File: config.mk
export PLATFORM = ihp-sg13g2
export DESIGN_NAME = imem_port_arbiter_flat
export DESIGN_NICKNAME = d
export VERILOG_FILES = /design/src/rtl/imem_port_arbiter_if.sv /design/src/rtl/imem_port_arbiter.sv /design/src/flat_wrapper.sv
export SDC_FILE = /design/constraint.sdc
export NUM_CORES = 1
export LEC_CHECK = 0
export BUFFER_PORTS_ARGS = -buffer_cell sg13g2_buf_1
export CORE_MARGIN = 20
export CORE_UTILIZATION = 42
export DETAILED_ROUTE_END_ITERATION = 16
export PLACE_DENSITY = 0.81
export RECOVER_POWER = 50
export SETUP_SLACK_MARGIN = 0.5
export SYNTH_ARGS = -nofsm -noshare
export SYNTH_HDL_FRONTEND = slang
export SYNTH_SLANG_ARGS = --single-unit
File: constraint.sdc
create_clock -name clk -period 1 [get_ports clk]
set_input_delay 0.1 -clock clk [delete_from_list [all_inputs] [get_ports clk]]
set_output_delay 0.1 -clock clk [all_outputs]
set_load 0.02 [all_outputs]
File: src/rtl/imem_port_arbiter_if.sv
// Shared instruction-memory port bundle: fetch requester, loader requester and memory array side.
// The arbiter connects through the slave modport; the requesters and array sit on the master side.
interface imem_port_arbiter_if #(
    parameter int unsigned ADDR_W = 4,
    parameter int unsigned DATA_W = 16
);
    logic              fetch_req;
    logic [15:0]       fetch_pc;
    logic              fetch_gnt;
    logic              fetch_valid;
    logic [DATA_W-1:0] fetch_instr;
    logic              fetch_misalign;

    logic              load_req;
    logic [ADDR_W-1:0] load_addr;
    logic [DATA_W-1:0] load_data;
    logic              load_gnt;
    logic [ADDR_W:0]   load_count;

    logic [ADDR_W-1:0] mem_addr;
    logic              mem_we;
    logic [DATA_W-1:0] mem_wdata;
    logic [DATA_W-1:0] mem_rdata;

    modport slave (
        input  fetch_req, fetch_pc, load_req, load_addr, load_data, mem_rdata,
        output fetch_gnt, fetch_valid, fetch_instr, fetch_misalign,
        output load_gnt, load_count, mem_addr, mem_we, mem_wdata
    );

    modport master (
        output fetch_req, fetch_pc, load_req, load_addr, load_data, mem_rdata,
        input  fetch_gnt, fetch_valid, fetch_instr, fetch_misalign,
        input  load_gnt, load_count, mem_addr, mem_we, mem_wdata
    );
endinterface

File: src/rtl/imem_port_arbiter.sv
// Single-port instruction memory arbiter: loader-priority writes with a burst limit so fetch
// is never starved, registered fetch data with a one-cycle valid pulse.
module imem_port_arbiter #(
    parameter int unsigned ADDR_W         = 4,
    parameter int unsigned DATA_W         = 16,
    parameter int unsigned MAX_LOAD_BURST = 4
) (
    input logic                clk,
    input logic                rst,
    imem_port_arbiter_if.slave bus
);
    typedef enum logic [1:0] {IDLE, FETCH, LOAD} gstate_e;

    localparam logic [3:0]      BURST_MAX = 4'(MAX_LOAD_BURST);
    localparam logic [ADDR_W:0] COUNT_MAX = {1'b1, {ADDR_W{1'b0}}};
    localparam logic [ADDR_W:0] COUNT_ONE = {{ADDR_W{1'b0}}, 1'b1};

    gstate_e           gstate_q, gstate_d;
    logic [3:0]        burst_cnt_q, burst_cnt_d;
    logic [DATA_W-1:0] fetch_instr_q, fetch_instr_d;
    logic              fetch_misalign_q, fetch_misalign_d;
    logic [ADDR_W:0]   load_count_q, load_count_d;

    logic              fetch_gnt;
    logic              load_gnt;
    logic [ADDR_W-1:0] fetch_word;
    logic              unused_pc_hi;

    // Byte PC to word address; upper PC bits are dropped so addresses wrap.
    assign fetch_word   = bus.fetch_pc[ADDR_W:1];
    assign unused_pc_hi = ^bus.fetch_pc[15:ADDR_W+1];

    always_comb begin
        fetch_gnt = 1'b0;
        load_gnt  = 1'b0;
        if (!rst) begin
            if (bus.load_req && (!bus.fetch_req || (burst_cnt_q < BURST_MAX))) begin
                load_gnt = 1'b1;
            end else if (bus.fetch_req) begin
                fetch_gnt = 1'b1;
            end
        end
    end

    always_comb begin
        gstate_d         = IDLE;
        burst_cnt_d      = burst_cnt_q;
        fetch_instr_d    = fetch_instr_q;
        fetch_misalign_d = fetch_misalign_q;
        load_count_d     = load_count_q;

        if (fetch_gnt) begin
            gstate_d         = FETCH;
            fetch_instr_d    = bus.mem_rdata;
            fetch_misalign_d = bus.fetch_pc[0];
        end else if (load_gnt) begin
            gstate_d = LOAD;
        end

        // Burst only accumulates while a fetch is actually waiting.
        if (fetch_gnt || !bus.fetch_req) begin
            burst_cnt_d = '0;
        end else if (load_gnt) begin
            burst_cnt_d = burst_cnt_q + 4'd1;
        end

        if (load_gnt && (load_count_q != COUNT_MAX)) begin
            load_count_d = load_count_q + COUNT_ONE;
        end
    end

    always_ff @(posedge clk or posedge rst) begin
        if (rst) begin
            gstate_q         <= IDLE;
            burst_cnt_q      <= '0;
            fetch_instr_q    <= '0;
            fetch_misalign_q <= 1'b0;
            load_count_q     <= '0;
        end else begin
            gstate_q         <= gstate_d;
            burst_cnt_q      <= burst_cnt_d;
            fetch_instr_q    <= fetch_instr_d;
            fetch_misalign_q <= fetch_misalign_d;
            load_count_q     <= load_count_d;
        end
    end

    assign bus.fetch_gnt      = fetch_gnt;
    assign bus.load_gnt       = load_gnt;
    assign bus.mem_we         = load_gnt;
    assign bus.mem_wdata      = bus.load_data;
    assign bus.mem_addr       = load_gnt ? bus.load_addr : fetch_word;
    assign bus.fetch_valid    = (gstate_q == FETCH);
    assign bus.fetch_instr    = fetch_instr_q;
    assign bus.fetch_misalign = fetch_misalign_q;
    assign bus.load_count     = load_count_q;
endmodule

File: src/flat_wrapper.sv
// flat-port wrapper written by rule: the top's interface ports become plain ports
module imem_port_arbiter_flat 
#(
    parameter int unsigned ADDR_W         = 4,
    parameter int unsigned DATA_W         = 16,
    parameter int unsigned MAX_LOAD_BURST = 4
)
  (clk, rst, bus_fetch_req, bus_fetch_pc, bus_load_req, bus_load_addr, bus_load_data, bus_mem_rdata, bus_fetch_gnt, bus_fetch_valid, bus_fetch_instr, bus_fetch_misalign, bus_load_gnt, bus_load_count, bus_mem_addr, bus_mem_we, bus_mem_wdata);
  imem_port_arbiter_if #(.ADDR_W(ADDR_W), .DATA_W(DATA_W)) bus_i ();
  input logic clk;
  input logic rst;
  input wire logic [$bits(bus_i.fetch_req)-1:0] bus_fetch_req;
  input wire logic [$bits(bus_i.fetch_pc)-1:0] bus_fetch_pc;
  input wire logic [$bits(bus_i.load_req)-1:0] bus_load_req;
  input wire logic [$bits(bus_i.load_addr)-1:0] bus_load_addr;
  input wire logic [$bits(bus_i.load_data)-1:0] bus_load_data;
  input wire logic [$bits(bus_i.mem_rdata)-1:0] bus_mem_rdata;
  output wire logic [$bits(bus_i.fetch_gnt)-1:0] bus_fetch_gnt;
  output wire logic [$bits(bus_i.fetch_valid)-1:0] bus_fetch_valid;
  output wire logic [$bits(bus_i.fetch_instr)-1:0] bus_fetch_instr;
  output wire logic [$bits(bus_i.fetch_misalign)-1:0] bus_fetch_misalign;
  output wire logic [$bits(bus_i.load_gnt)-1:0] bus_load_gnt;
  output wire logic [$bits(bus_i.load_count)-1:0] bus_load_count;
  output wire logic [$bits(bus_i.mem_addr)-1:0] bus_mem_addr;
  output wire logic [$bits(bus_i.mem_we)-1:0] bus_mem_we;
  output wire logic [$bits(bus_i.mem_wdata)-1:0] bus_mem_wdata;
  assign bus_i.fetch_req = bus_fetch_req;
  assign bus_i.fetch_pc = bus_fetch_pc;
  assign bus_i.load_req = bus_load_req;
  assign bus_i.load_addr = bus_load_addr;
  assign bus_i.load_data = bus_load_data;
  assign bus_i.mem_rdata = bus_mem_rdata;
  assign bus_fetch_gnt = bus_i.fetch_gnt;
  assign bus_fetch_valid = bus_i.fetch_valid;
  assign bus_fetch_instr = bus_i.fetch_instr;
  assign bus_fetch_misalign = bus_i.fetch_misalign;
  assign bus_load_gnt = bus_i.load_gnt;
  assign bus_load_count = bus_i.load_count;
  assign bus_mem_addr = bus_i.mem_addr;
  assign bus_mem_we = bus_i.mem_we;
  assign bus_mem_wdata = bus_i.mem_wdata;
  imem_port_arbiter #(.ADDR_W(ADDR_W), .DATA_W(DATA_W), .MAX_LOAD_BURST(MAX_LOAD_BURST)) u_core (.clk(clk), .rst(rst), .bus(bus_i));
endmodule
# == After elaboration in Yosys (flattened, before gate mapping) ==
# Cells that the tools add are included.
# classes
n_addsub,2
multipliers,0
n_div,0
magnitude_cmp,1
n_eq_ne,2
n_shift,0
muxes,10
n_bitwise,0
reduce_logical,6
# ops
op,count
$mux W4,3
$add A5 B1 Y5 const B,1
$mux W1,5
$ne A5 B5 Y1 const B,1
$add A4 B1 Y4 const B,1
$lt A4 B3 Y1 const B,1
$mux W2,2
$eq A2 B1 Y1 const B,1
$logic_and A1 B1 Y1,2
$logic_or A1 B1 Y1,2
$reduce_bool A2 Y1,1
$logic_not A1 Y1,1
# totals
regBits,28
latch_bits,0
ramBits,0
mem_bits_ro,0
inputBits,56
out_inout_bits,46
word_cells,26
n_memories,0

# == Logic depth before layout (Yosys ltp) ==
# Gate-level depths: netlist of run 1.
# logic_depth
ltp_word,7
ltp_mapped,4
ltp_nobuf,3

# == Worst setup path before layout of run 1 ==
# No wires, ideal clock.
# synth_timing
path_type,reg-to-output
start,register u_core.burst_cnt_q[2]
end,output bus_mem_we
arrival_time_ps,809
required_time_ps,900
setup_slack_ps,91
stages_incl_launch_ff,5
path_buffers,1
cell_sequence,dfrbpq_1 -> o21ai_1 -> nand2_2 -> inv_1 -> buf_1
# synth_between
elab_chain_len,5
# synth_rtl
element,line,rtl
"start, declared",imem_port_arbiter.sv:19,"logic [3:0] burst_cnt_q, burst_cnt_d;"
"start signal, assigned",imem_port_arbiter.sv:81,burst_cnt_q <= burst_cnt_d;
$lt A4 B3 Y1,imem_port_arbiter.sv:37,if (bus.load_req && (!bus.fetch_req || (burst_cnt_q < BURST_MAX))) begin
$logic_or A1 B1 Y1,imem_port_arbiter.sv:37,
$logic_and A1 B1 Y1,imem_port_arbiter.sv:37,
$mux W1,imem_port_arbiter.sv:37,
$mux W1,imem_port_arbiter.sv:36,if (!rst) begin
"end, declared",flat_wrapper.sv:25,output wire logic [$bits(bus_i.mem_we)-1:0] bus_mem_we;
# No other way between the ends.

# == Final worst setup path of run 1 ==
# layout_timing
start,register u_core.burst_cnt_q[2]
end,register u_core.burst_cnt_q[0]
# layout_between
elab_chain_len,7
word_cells_on_any_way,10
cone_classes,order compare (1); mux (5); reduce/logical (4)
# layout_rtl
element,line,rtl
$lt A4 B3 Y1 *,imem_port_arbiter.sv:37,
$logic_or A1 B1 Y1 *,imem_port_arbiter.sv:37,
$logic_and A1 B1 Y1 *,imem_port_arbiter.sv:37,
$mux W1,imem_port_arbiter.sv:37,
$mux W1,imem_port_arbiter.sv:36,
$logic_or A1 B1 Y1,imem_port_arbiter.sv:61,if (fetch_gnt || !bus.fetch_req) begin
$mux W4 or $reduce_bool A2 Y1 (tied branches),--,
# Every way passes the cells marked *; elsewhere a longest branch is shown, timed or not.
# A chain may end at the register's enable or synchronous reset.

==> flow_summary_export.csv, run 1 <==
group,metric,value,unit
routing,via_count,1023,
clock_tree,cts_buffers,5,
clock_tree,cts_tree,"done",
clock_tree,htreeDepth,2,
floorplanning,io_pins,102,
floorplanning,die_w,113.2,um
power,seqPwrFrac,56.9,%
routing,drt-vias-per-instance,5.413,
outcome,failed_checks,"setup timing",
hold_path,hold_class,"primary input to flip-flop",
timing,layout_setup_ws,-0.1128,ns
floorplanning,num_rows,18,
clock_tree,clk_pin_slew,0.05,ns
synthesis,synth.distinct_cells,21,
floorplanning,die_h,113.2,um
routing,first_pass_iters,4,
critical_path,path_max_fanout,2,
timing,tightest_slew,0.2304,ns
synthesis,synth_fp_nets,158,
timing,drv_fanout,0,
power,leakagePower,127.5,nW
final_layout,antennaDiodeCount,0,
power,p_per_area,954.6,nW/um^2
place,post-place-ws,0.09801,ns
synthesis,syn_area,2248,um^2
global_routing,globalRoute.totalOverflow,0,
power,internal_power,0.002733,W
global_routing,grt_use_total,5.776,%
floorplanning,start_util,45.29,%
timing,fin_crit_sh,111.3,%
global_routing,grt_pass1_wl,7704,um
timing,clock.fmax,898.7,MHz
timing,timing.hold.ws,0.08948,ns
final_layout,seq_area,1406,um^2
power,swShare,21.53,%
synthesis,syn_inst,102,
floorplanning,die_area,12810,um^2
critical_path,cp-end-kind,"flip-flop",
routing,ant_nets,0,
final_layout,postLayoutCellArea,3649,um^2
final_layout,multi_input_area,738.5,um^2
timing,slew_headroom,90.81,%
synthesis,ys_seq_area_share,61.02,%
routing,routed_wl,5671,um
routing,drc,0,
power,combPwrFrac,29.9,%
critical_path,critPathLaunchType,"flip-flop",
outcome,outcome,"finished with violations",
routing,wl_metal3,2386,um
timing,skew,0.003005,ns
routing,metal2Wirelength,3173,um
critical_path,worstPathArrival,1.18,ns
critical_path,crit_type,"flip-flop to flip-flop",
timing,hold_viol_final,0,
global_routing,grt_pass1_vias,1093,
global_routing,grt_max_degree,9,
clock_tree,clock_sinks,28,
power,p_sw,0.0007500,W
floorplanning,taps,0,
final_layout,area_growth,62.31,%
timing,finalSetupViolations,17,
routing,metal4_length,110,um
synthesis,synth-seq-cells,28,
run,max_cap_violations,0,
routing,wl_per_cell,30.01,um
clock_tree,root_buffer,"buf_4",
floorplanning,core_region_area,4964,um^2
final_layout,final_net_count,244,
clock_tree,cts_max_path_buffers,2,
timing,post-route-min-period,1.113,ns
clock_tree,clock_latency,0.20,ns
synthesis,yosysWarnings,1,
global_routing,antenna_found_initial,0,
timing,rsz0062_at_grt,"yes",
power,ir_worst_vdd,8.235,mV
power,clkPwrFrac,13.3,%
place,placed_cell_area,2624,um^2
place,hpwl,3798,um
timing,report.final.slew_viol_count,0,
final_layout,fillers,195,
place,portBuffers,58,
place,gp_congestion,0.5972,
critical_path,critPathRequiredTime,1.06,ns
final_layout,drive_gt1_share,42.86,%
synthesis,syn_area_per_cell,22.04,um^2
routing,initialDrtViolationCount,72,
cell usage after synthesis (all sizes together):
cell    count  area [um^2]
xnor2       5        72.58
nand3b      2        25.40
nand3       2        18.14
nor2        2        14.52
nor3        2        18.14
nand2       2        18.14
inv         3        16.33
dfrbpq     28         1372
o21ai       1        9.072
nand2b      1        9.072
and2        2        18.14
nand4       2        21.77
buf        19        141.5
nor2b       4        39.92
and3        1        12.70
a21oi       3        27.22
mux2       22        399.2
xor2        1        14.52
critical path: stages (launching register included):
cell and delay, ns:
dfrbpq_2 0.20, buf_2 0.08, buf_8 0.07, nor2_2 0.08, buf_2 0.10, buf_2 0.08, buf_2 0.07, buf_1 0.06
buf_1 0.07, nand3b_1 0.08, a21oi_1 0.10
cell families after synthesis:
logic type / count (synthesis) / share of synthesized area, %
compound gates: 4 / 1.614
mux: 22 / 17.76
simple gates: 20 / 8.717
buf+inv: 22 / 7.022
flops: 28 / 61.02
xor+xnor: 6 / 3.874
what timing repair did:
action                     in CTS  in global routing
setup buffers                  23                  7
pin swaps                       8                  6
gates cloned                    0                  0
resized for setup              92                 18
hold buffers                    0                  0
setup endpoints to repair      78                 72
placed cells by master (no fill, tap or decap), drive strengths merged:
master,synthesis,routed
a21oi,3,3
and2,2,2
mux2,22,22
nand2,2,2
nand3b,2,2
o21ai,1,1
nand4,2,2
xor2,1,1
and3,1,1
nor3,2,2
buf,19,106
dfrbpq,28,28
nor2b,4,4
nand2b,1,1
inv,3,3
xnor2,5,5
nor2,2,2
nand3,2,2
power groups by stage:
| stage | registers [W] | logic [W] | clock network (W) |
|---|---|---|---|
| 5_1_grt | 0.00200 | 0.00109 | 0.000505 |
| 3_3_place_gp | 0.00191 | 0.000545 | 0 |
| 6_report | 0.00198 | 0.00104 | 0.000462 |
| 4_1_cts | 0.00198 | 0.000965 | 0.000459 |
| 3_5_place_dp | 0.00192 | 0.000555 | 0 |
| 2_1_floorplan | 0.00203 | 0.000253 | 0 |
cell type report:
type | count | area share (%)
timing repair buffer | 98 | 38.14
inverter | 3 | 0.4973
clock buffer | 8 | 2.586
sequential | 28 | 38.54
multi-input combinational | 52 | 20.24
registers in the layout (all words and copies together) (netlist names):
signal / cells
u_core.bus.fetch_instr: 16
u_core.bus.load_count: 5
u_core.burst_cnt_q: 4
u_core.gstate_q: 2
u_core.bus.fetch_misalign: 1
metal layers:
metal   global-route usage, %  share of wire [%]  up-vias
Metal1                      -                  -      527
Metal2                  15.13                 56      468
Metal3                  8.615                 42       28
Metal4                 0.2293                1.9        0
Metal5                      0                  0        -
per-stage QoR:
stage / std cells / TNS [ns] / util (%) / total power (W)
floorplan: 102 / 0 / - / 0.002287
global placement: 151 / 0 / 52.85 / 0.002460
detailed placement: 151 / 0 / 52.85 / 0.002476
CTS: 182 / -0.2684 / 69.04 / 0.003405
global route: 189 / -1.562 / 73.50 / 0.003598
finish: 189 / -0.5280 / 73.50 / 0.003483
path summary, 6_finish.rpt:
check	start	to	slack, ns	cells past startpoint
hold / removal	bus_mem_rdata[1]	u_core.bus.fetch_instr[1]	0.09	2
min in group asynchronous	rst	u_core.bus.load_count[2]	0.40	3
max in group asynchronous	rst	u_core.bus.fetch_instr[3]	0.30	4
setup reg to reg	u_core.burst_cnt_q[2]	u_core.burst_cnt_q[0]	-0.11	10
setup / recovery	u_core.burst_cnt_q[2]	u_core.burst_cnt_q[0]	-0.11	10
hold reg to reg	u_core.bus.fetch_instr[12]	u_core.bus.fetch_instr[12]	0.34	1
Power figures use the tool's default switching activity.
==> run 2: changes to the inputs <==
Settings changed: ABC_AREA set to 1, CORE_MARGIN 20 to 30, CORE_UTILIZATION 42 to 45, CTS_BUF_LIST set to sg13g2_buf_4, PLACE_DENSITY 0.81 to 0.82.
==> flow_summary_export.csv, run 2 <==
group,metric,value,unit
critical_path,cp-startpoint,"u_core.burst_cnt_q[2]",
routing,drc,0,
routing,drt-vias-per-instance,4.918,
critical_path,critPathRequiredTime,1.08,ns
routing,ant_nets,0,
final_layout,antennaDiodeCount,0,
power,p_per_area,804.0,nW/um^2
place,portBuffers,58,
critical_path,crit_type,"flip-flop to flip-flop",
timing,tightest_slew,0.2367,ns
synthesis,yosysMostFrequentCell,"nand2_1",
floorplanning,num_rows,20,
place,gp_congestion,0.5761,
floorplanning,die_w,136.5,um
clock_tree,cts_tree,"done",
clock_tree,cts_buffers,5,
global_routing,grt_pass1_vias,1369,
timing,skew,0.003966,ns
synthesis,synth_top_area_share,52.14,%
synthesis,ys_seq_area_share,52.14,%
timing,layout_setup_ws,-0.08445,ns
routing,first_pass_iters,4,
clock_tree,clock_latency,0.20,ns
synthesis,syn_inst,173,
synthesis,synth_ff_type,"dfrbpq_1",
floorplanning,die_area,18620,um^2
global_routing,grt_use_total,4.980,%
final_layout,largest_register_ffs,16,
timing,finalSetupViolations,16,
power,ir_worst_vdd,7.489,mV
timing,rsz0062_at_grt,"yes",
final_layout,final_net_count,323,
hold_path,hp-start,"bus_mem_rdata[13]",
floorplanning,taps,0,
final_layout,postLayoutCellArea,4311,um^2
synthesis,synth_top_cell_by_area,"dfrbpq_1",
timing,slew_headroom,90.56,%
timing,fin_crit_sh,108.4,%
timing,tns,-0.6065,ns
critical_path,path_max_fanout,3,
clock_tree,clock_sinks,28,
power,leakagePower,141.0,nW
global_routing,grt_max_degree,9,
outcome,failed_checks,"setup timing",
routing,initialDrtViolationCount,65,
synthesis,synth_common_cells,"nand2_1, inv_1, dfrbpq_1",
synthesis,yosysWarnings,1,
routing,via_count,1318,
place,place_inst,220,
routing,routed_wl,6809,um
final_layout,drive_gt1_share,43.28,%
timing,drv_fanout,0,
clock_tree,clk_pin_slew,0.05,ns
final_layout,final_cells,268,
clock_tree,cts_max_path_buffers,2,
floorplanning,core_region_area,5734,um^2
floorplanning,die_h,136.5,um
floorplanning,start_util,45.89,%
synthesis,syn_area_per_cell,15.21,um^2
synthesis,synth_fp_nets,229,
routing,wl_per_cell,25.41,um
critical_path,reg2regPathDepth,12,
synthesis,synth-seq-cells,28,
final_layout,layout_commonest_cell,"buf_1",
critical_path,cp_cell_sequence,"buf_8 > inv_8 > nand2_2 > nand2_2 > buf_1 > buf_1 > buf_1 > buf_2 > nand3_1 > nor2b_2 > nand2_1 > nand2_1",
hold_path,min_path_cells,3,
critical_path,critPathLaunchType,"flip-flop",
final_layout,layout_common_cells,"buf_1, buf_8, inv_1",
timing,hold_viol_final,0,
run,max_cap_violations,0,
synthesis,syn_area,2631,um^2
critical_path,cpMaxStageDelayCell,"dfrbpq_2",
synthesis,synthTopCellsByArea,"dfrbpq_1, nand2_1, o21ai_1",
timing,post-route-min-period,1.084,ns
place,hpwl,4600,um
clock_tree,cts_hold_buf,0,
global_routing,grt_pass1_wl,9684,um
place,placed_cell_area,2919,um^2
synthesis,synth.distinct_cells,19,
timing,report.final.slew_viol_count,0,
timing,clock.fmax,922.1,MHz
critical_path,worstPathArrival,1.17,ns
timing,timing.hold.ws,0.06523,ns
critical_path,critical-path-max-stage-delay,0.20,ns
critical_path,worst_path_most_repeated_cell,"buf_1",
global_routing,globalRoute.totalOverflow,0,
floorplanning,io_pins,102,
critical_path,cp-end-kind,"flip-flop",
final_layout,area_growth,63.86,%
global_routing,antenna_found_initial,0,
critical_path,timing.rr.start,"u_core.burst_cnt_q[2]",
hold_path,hold_class,"primary input to flip-flop",
outcome,outcome,"finished with violations",
power,p_total,0.003466,W
critical_path,reg2reg_slack,-0.08,ns
clock_tree,htreeDepth,2,
clock_tree,root_buffer,"buf_4",
## run 2: kinds of logic (layout without fill, tap and decap cells)
family	Yosys count	after routing	synth area share [%]
AO/OA/AOI/OAI	22	22	7.586
XOR/XNOR	4	4	2.207
buffers and inverters	54	149	17.93
flip-flops	28	28	52.14
AND/OR/NAND/NOR	65	65	20.14
## run 2: timing repair
action,in CTS,in global routing
pin swaps,6,3
gates resized for setup,111,24
setup endpoints to repair,71,64
setup buffers,37,3
## run 2: report_power, final
group	switching [W]	total (W)	internal [W]
clock	0.000232	0.000427	0.000194
sequential	0.000144	0.00198	0.00183
combinational	0.000434	0.00106	0.000629
## run 2: final timing paths
| kind | end |
|---|---|
| min reg2reg | u_core.bus.fetch_instr[5] |
| min in group asynchronous | u_core.burst_cnt_q[3] |
| max in group asynchronous | u_core.bus.fetch_instr[3] |
| min | u_core.bus.fetch_instr[13] |
| max | u_core.bus.load_count[2] |
| max reg2reg | u_core.bus.load_count[2] |
## run 2: metrics by stage
step,setup slack (ns),util (%)
6_report,-0.08445,75.19
3_5_place_dp,0.06368,50.92
5_1_grt,-0.1570,75.19
2_1_floorplan,0.2292,-
3_3_place_gp,0.08649,50.92
4_1_cts,-0.07912,72.44
## run 2: area by class of cell
type	count	area (um^2)
flip-flops and latches	28	1413
clock buffers	5	72.58
multi-input cells	91	878.2
repair buffers	109	1724
fillers	235	1422
inverters	32	206.8
clock inverters	3	16.33
## run 2: worst max-delay path: cells and delay by family (launching register included)
| family | cells | cell delay (ns) |
|---|---|---|
| flip-flops | 1 | 0.20 |
| AND/OR/NAND/NOR | 6 | 0.38 |
| buffers and inverters | 6 | 0.38 |
## run 2: routing by layer
metal	track usage [%]	up-vias	wire, um
Metal5	0	-	0
Metal4	0.2786	0	299
Metal3	7.263	48	2715
Metal2	13.10	557	3794
Metal1	-	713	-
==> run 3: changes to the inputs <==
Settings changed: BUFFER_PORTS_ARGS -buffer_cell sg13g2_buf_1 to -buffer_cell sg13g2_buf_2.
==> flow_summary_export.csv, run 3 (same netlist as run 2, synthesis figures left out) <==
group,metric,value,unit
critical_path,cp-end-kind,"output pin",
global_routing,grt_max_degree,9,
routing,drc,0,
floorplanning,io_pins,102,
outcome,outcome,"finished with violations",
critical_path,path_max_fanout,3,
power,internal_power,0.002615,W
final_layout,final_cells,257,
final_layout,antennaDiodeCount,0,
final_layout,final_net_count,312,
timing,drv_fanout,0,
clock_tree,clock_sinks,28,
power,combPwrFrac,29.3,%
global_routing,grt_pass1_wl,8870,um
clock_tree,root_buffer,"buf_4",
power,p_per_area,848.8,nW/um^2
final_layout,largest_register_ffs,16,
global_routing,antenna_found_initial,0,
power,leakagePower,150.2,nW
critical_path,cpMaxStageDelayCell,"dfrbpq_2",
final_layout,layout_common_cells,"buf_2, inv_1, nand2_1",
routing,via_count,1212,
hold_path,min_path_cells,3,
critical_path,critPathLaunchType,"flip-flop",
global_routing,grt_pass1_vias,1230,
clock_tree,clk_pin_slew,0.05,ns
final_layout,postLayoutCellArea,3999,um^2
floorplanning,start_util,45.89,%
clock_tree,cts_max_path_buffers,2,
place,placed_cell_area,3037,um^2
floorplanning,taps,0,
run,max_cap_violations,0,
timing,hold_viol_final,0,
timing,clock.fmax,915.0,MHz
power,ir_worst_vdd,13.20,mV
final_layout,drive_gt1_share,51.36,%
floorplanning,die_area,18620,um^2
hold_path,hold_class,"primary input to flip-flop",
routing,initialDrtViolationCount,36,
routing,routed_wl,6401,um
critical_path,reg2regPathDepth,11,
timing,layout_setup_ws,-0.09295,ns
final_layout,fillers,277,
critical_path,crit_type,"flip-flop to output pin",
critical_path,worstPathArrival,0.99,ns
final_layout,area_growth,52.00,%
clock_tree,cts_buffers,5,
power,p_sw,0.0007791,W
global_routing,globalRoute.totalOverflow,0,
timing,report.final.slew_viol_count,0,
timing,slew_headroom,91.17,%
place,hpwl,4723,um
critical_path,crit_family,"buffers and inverters",
timing,fin_crit_sh,109.3,%
clock_tree,cts_tree,"done",
floorplanning,die_h,136.5,um
timing,tightest_slew,0.2214,ns
clock_tree,clock_latency,0.20,ns
routing,drt-vias-per-instance,4.716,
critical_path,critical-path-max-stage-delay,0.19,ns
routing,wl_per_cell,24.91,um
timing,post-route-min-period,1.093,ns
outcome,failed_checks,"setup timing",
critical_path,critPathRequiredTime,0.90,ns
power,swShare,22.95,%
floorplanning,die_w,136.5,um
routing,ant_nets,0,
critical_path,cp_num_buf_inv,3,
power,seqPwrFrac,58.0,%
place,place_inst,219,
global_routing,grt_use_total,4.581,%
floorplanning,core_region_area,5734,um^2
critical_path,cp_cell_sequence,"nor2_2 > nor2_2 > nor3_2 > buf_2 > buf_1 > nand2_2 > o21ai_1 > buf_2",
place,gp_congestion,0.5712,
power,clkPwrFrac,12.6,%
final_layout,layout_commonest_cell,"buf_2",
routing,first_pass_iters,4,
critical_path,cp.depth,8,
timing,rsz0062_at_grt,"yes",
timing,finalSetupViolations,14,
clock_tree,htreeDepth,2,
place,portBuffers,58,
timing,skew,0.003786,ns
floorplanning,num_rows,20,
run 3: changes by cell type in the layout (fill, tap and decap cells not counted), moves of 2 or more:
cell     delta
inv_4       +2
nand2_2     -5
buf_16      -5
buf_1      -32
nand2_1     +5
buf_8       -5
buf_2      +30
run 3: power by group through the flow:
| stage | clock network, W | registers, W | logic (W) |
|---|---|---|---|
| detailed placement | 0 | 0.00194 | 0.000628 |
| global route | 0.000467 | 0.00198 | 0.00107 |
| floorplan | 0 | 0.00202 | 0.000319 |
| finish | 0.000429 | 0.00197 | 0.000996 |
| global placement | 0 | 0.00193 | 0.000612 |
| CTS | 0.000437 | 0.00197 | 0.000943 |
run 3: tightest hold or removal path: stages:
cell,delay (ns)
buf_2,0.06
inv_1,0.03
o21ai_1,0.05
run 3: cell type report:
type	instances	area (um^2)	area share (%)
inverter	32	205.0	5.127
timing repair buffer	98	1433	35.84
clock buffer	5	72.58	1.815
clock inverter	3	16.33	0.4083
sequential	28	1412	35.30
multi-input combinational	91	860.0	21.51
run 3: final timing paths:
path / from / to / slack, ns
min in group asynchronous: rst / u_core.bus.load_count[1] / 0.14
worst min register to register: u_core.burst_cnt_q[0] / u_core.burst_cnt_q[0] / 0.30
worst max-delay path: u_core.burst_cnt_q[3] / bus_mem_addr[0] / -0.09
max in group asynchronous: rst / u_core.bus.fetch_instr[3] / 0.35
worst min-delay path: bus_fetch_pc[0] / u_core.bus.fetch_misalign / 0.07
worst max register to register: u_core.burst_cnt_q[3] / u_core.bus.fetch_instr[5] / -0.03
run 3: metrics by stage:
stage | utilization, % | setup slack [ns] | hold WS [ns] | setup TNS (ns) | power (W)
after detailed placement | 52.97 | 0.04123 | 0.2001 | 0 | 0.002567
final | 69.75 | -0.09295 | 0.06766 | -0.4920 | 0.003394
after floorplan | - | 0.2292 | 0.1817 | 0 | 0.002338
after CTS | 64.97 | -0.1195 | 0.06109 | -0.4749 | 0.003346
after global placement | 52.97 | 0.09951 | 0.2001 | 0 | 0.002541
after global routing | 69.75 | -0.1428 | 0.05928 | -1.707 | 0.003523
run 3: layer usage:
metal	routed length, um	GRT usage (%)
Metal5	0	0
Metal4	61	0.1266
Metal3	2727	7.029
Metal2	3612	11.73
run 3: timing repair:
item | in CTS | in global routing
gates resized for setup | 55 | 21
setup buffers | 19 | 11
setup endpoints to repair | 62 | 66
pin swaps | 3 | 8
cloned | 0 | 0
hold buffers | 0 | 0
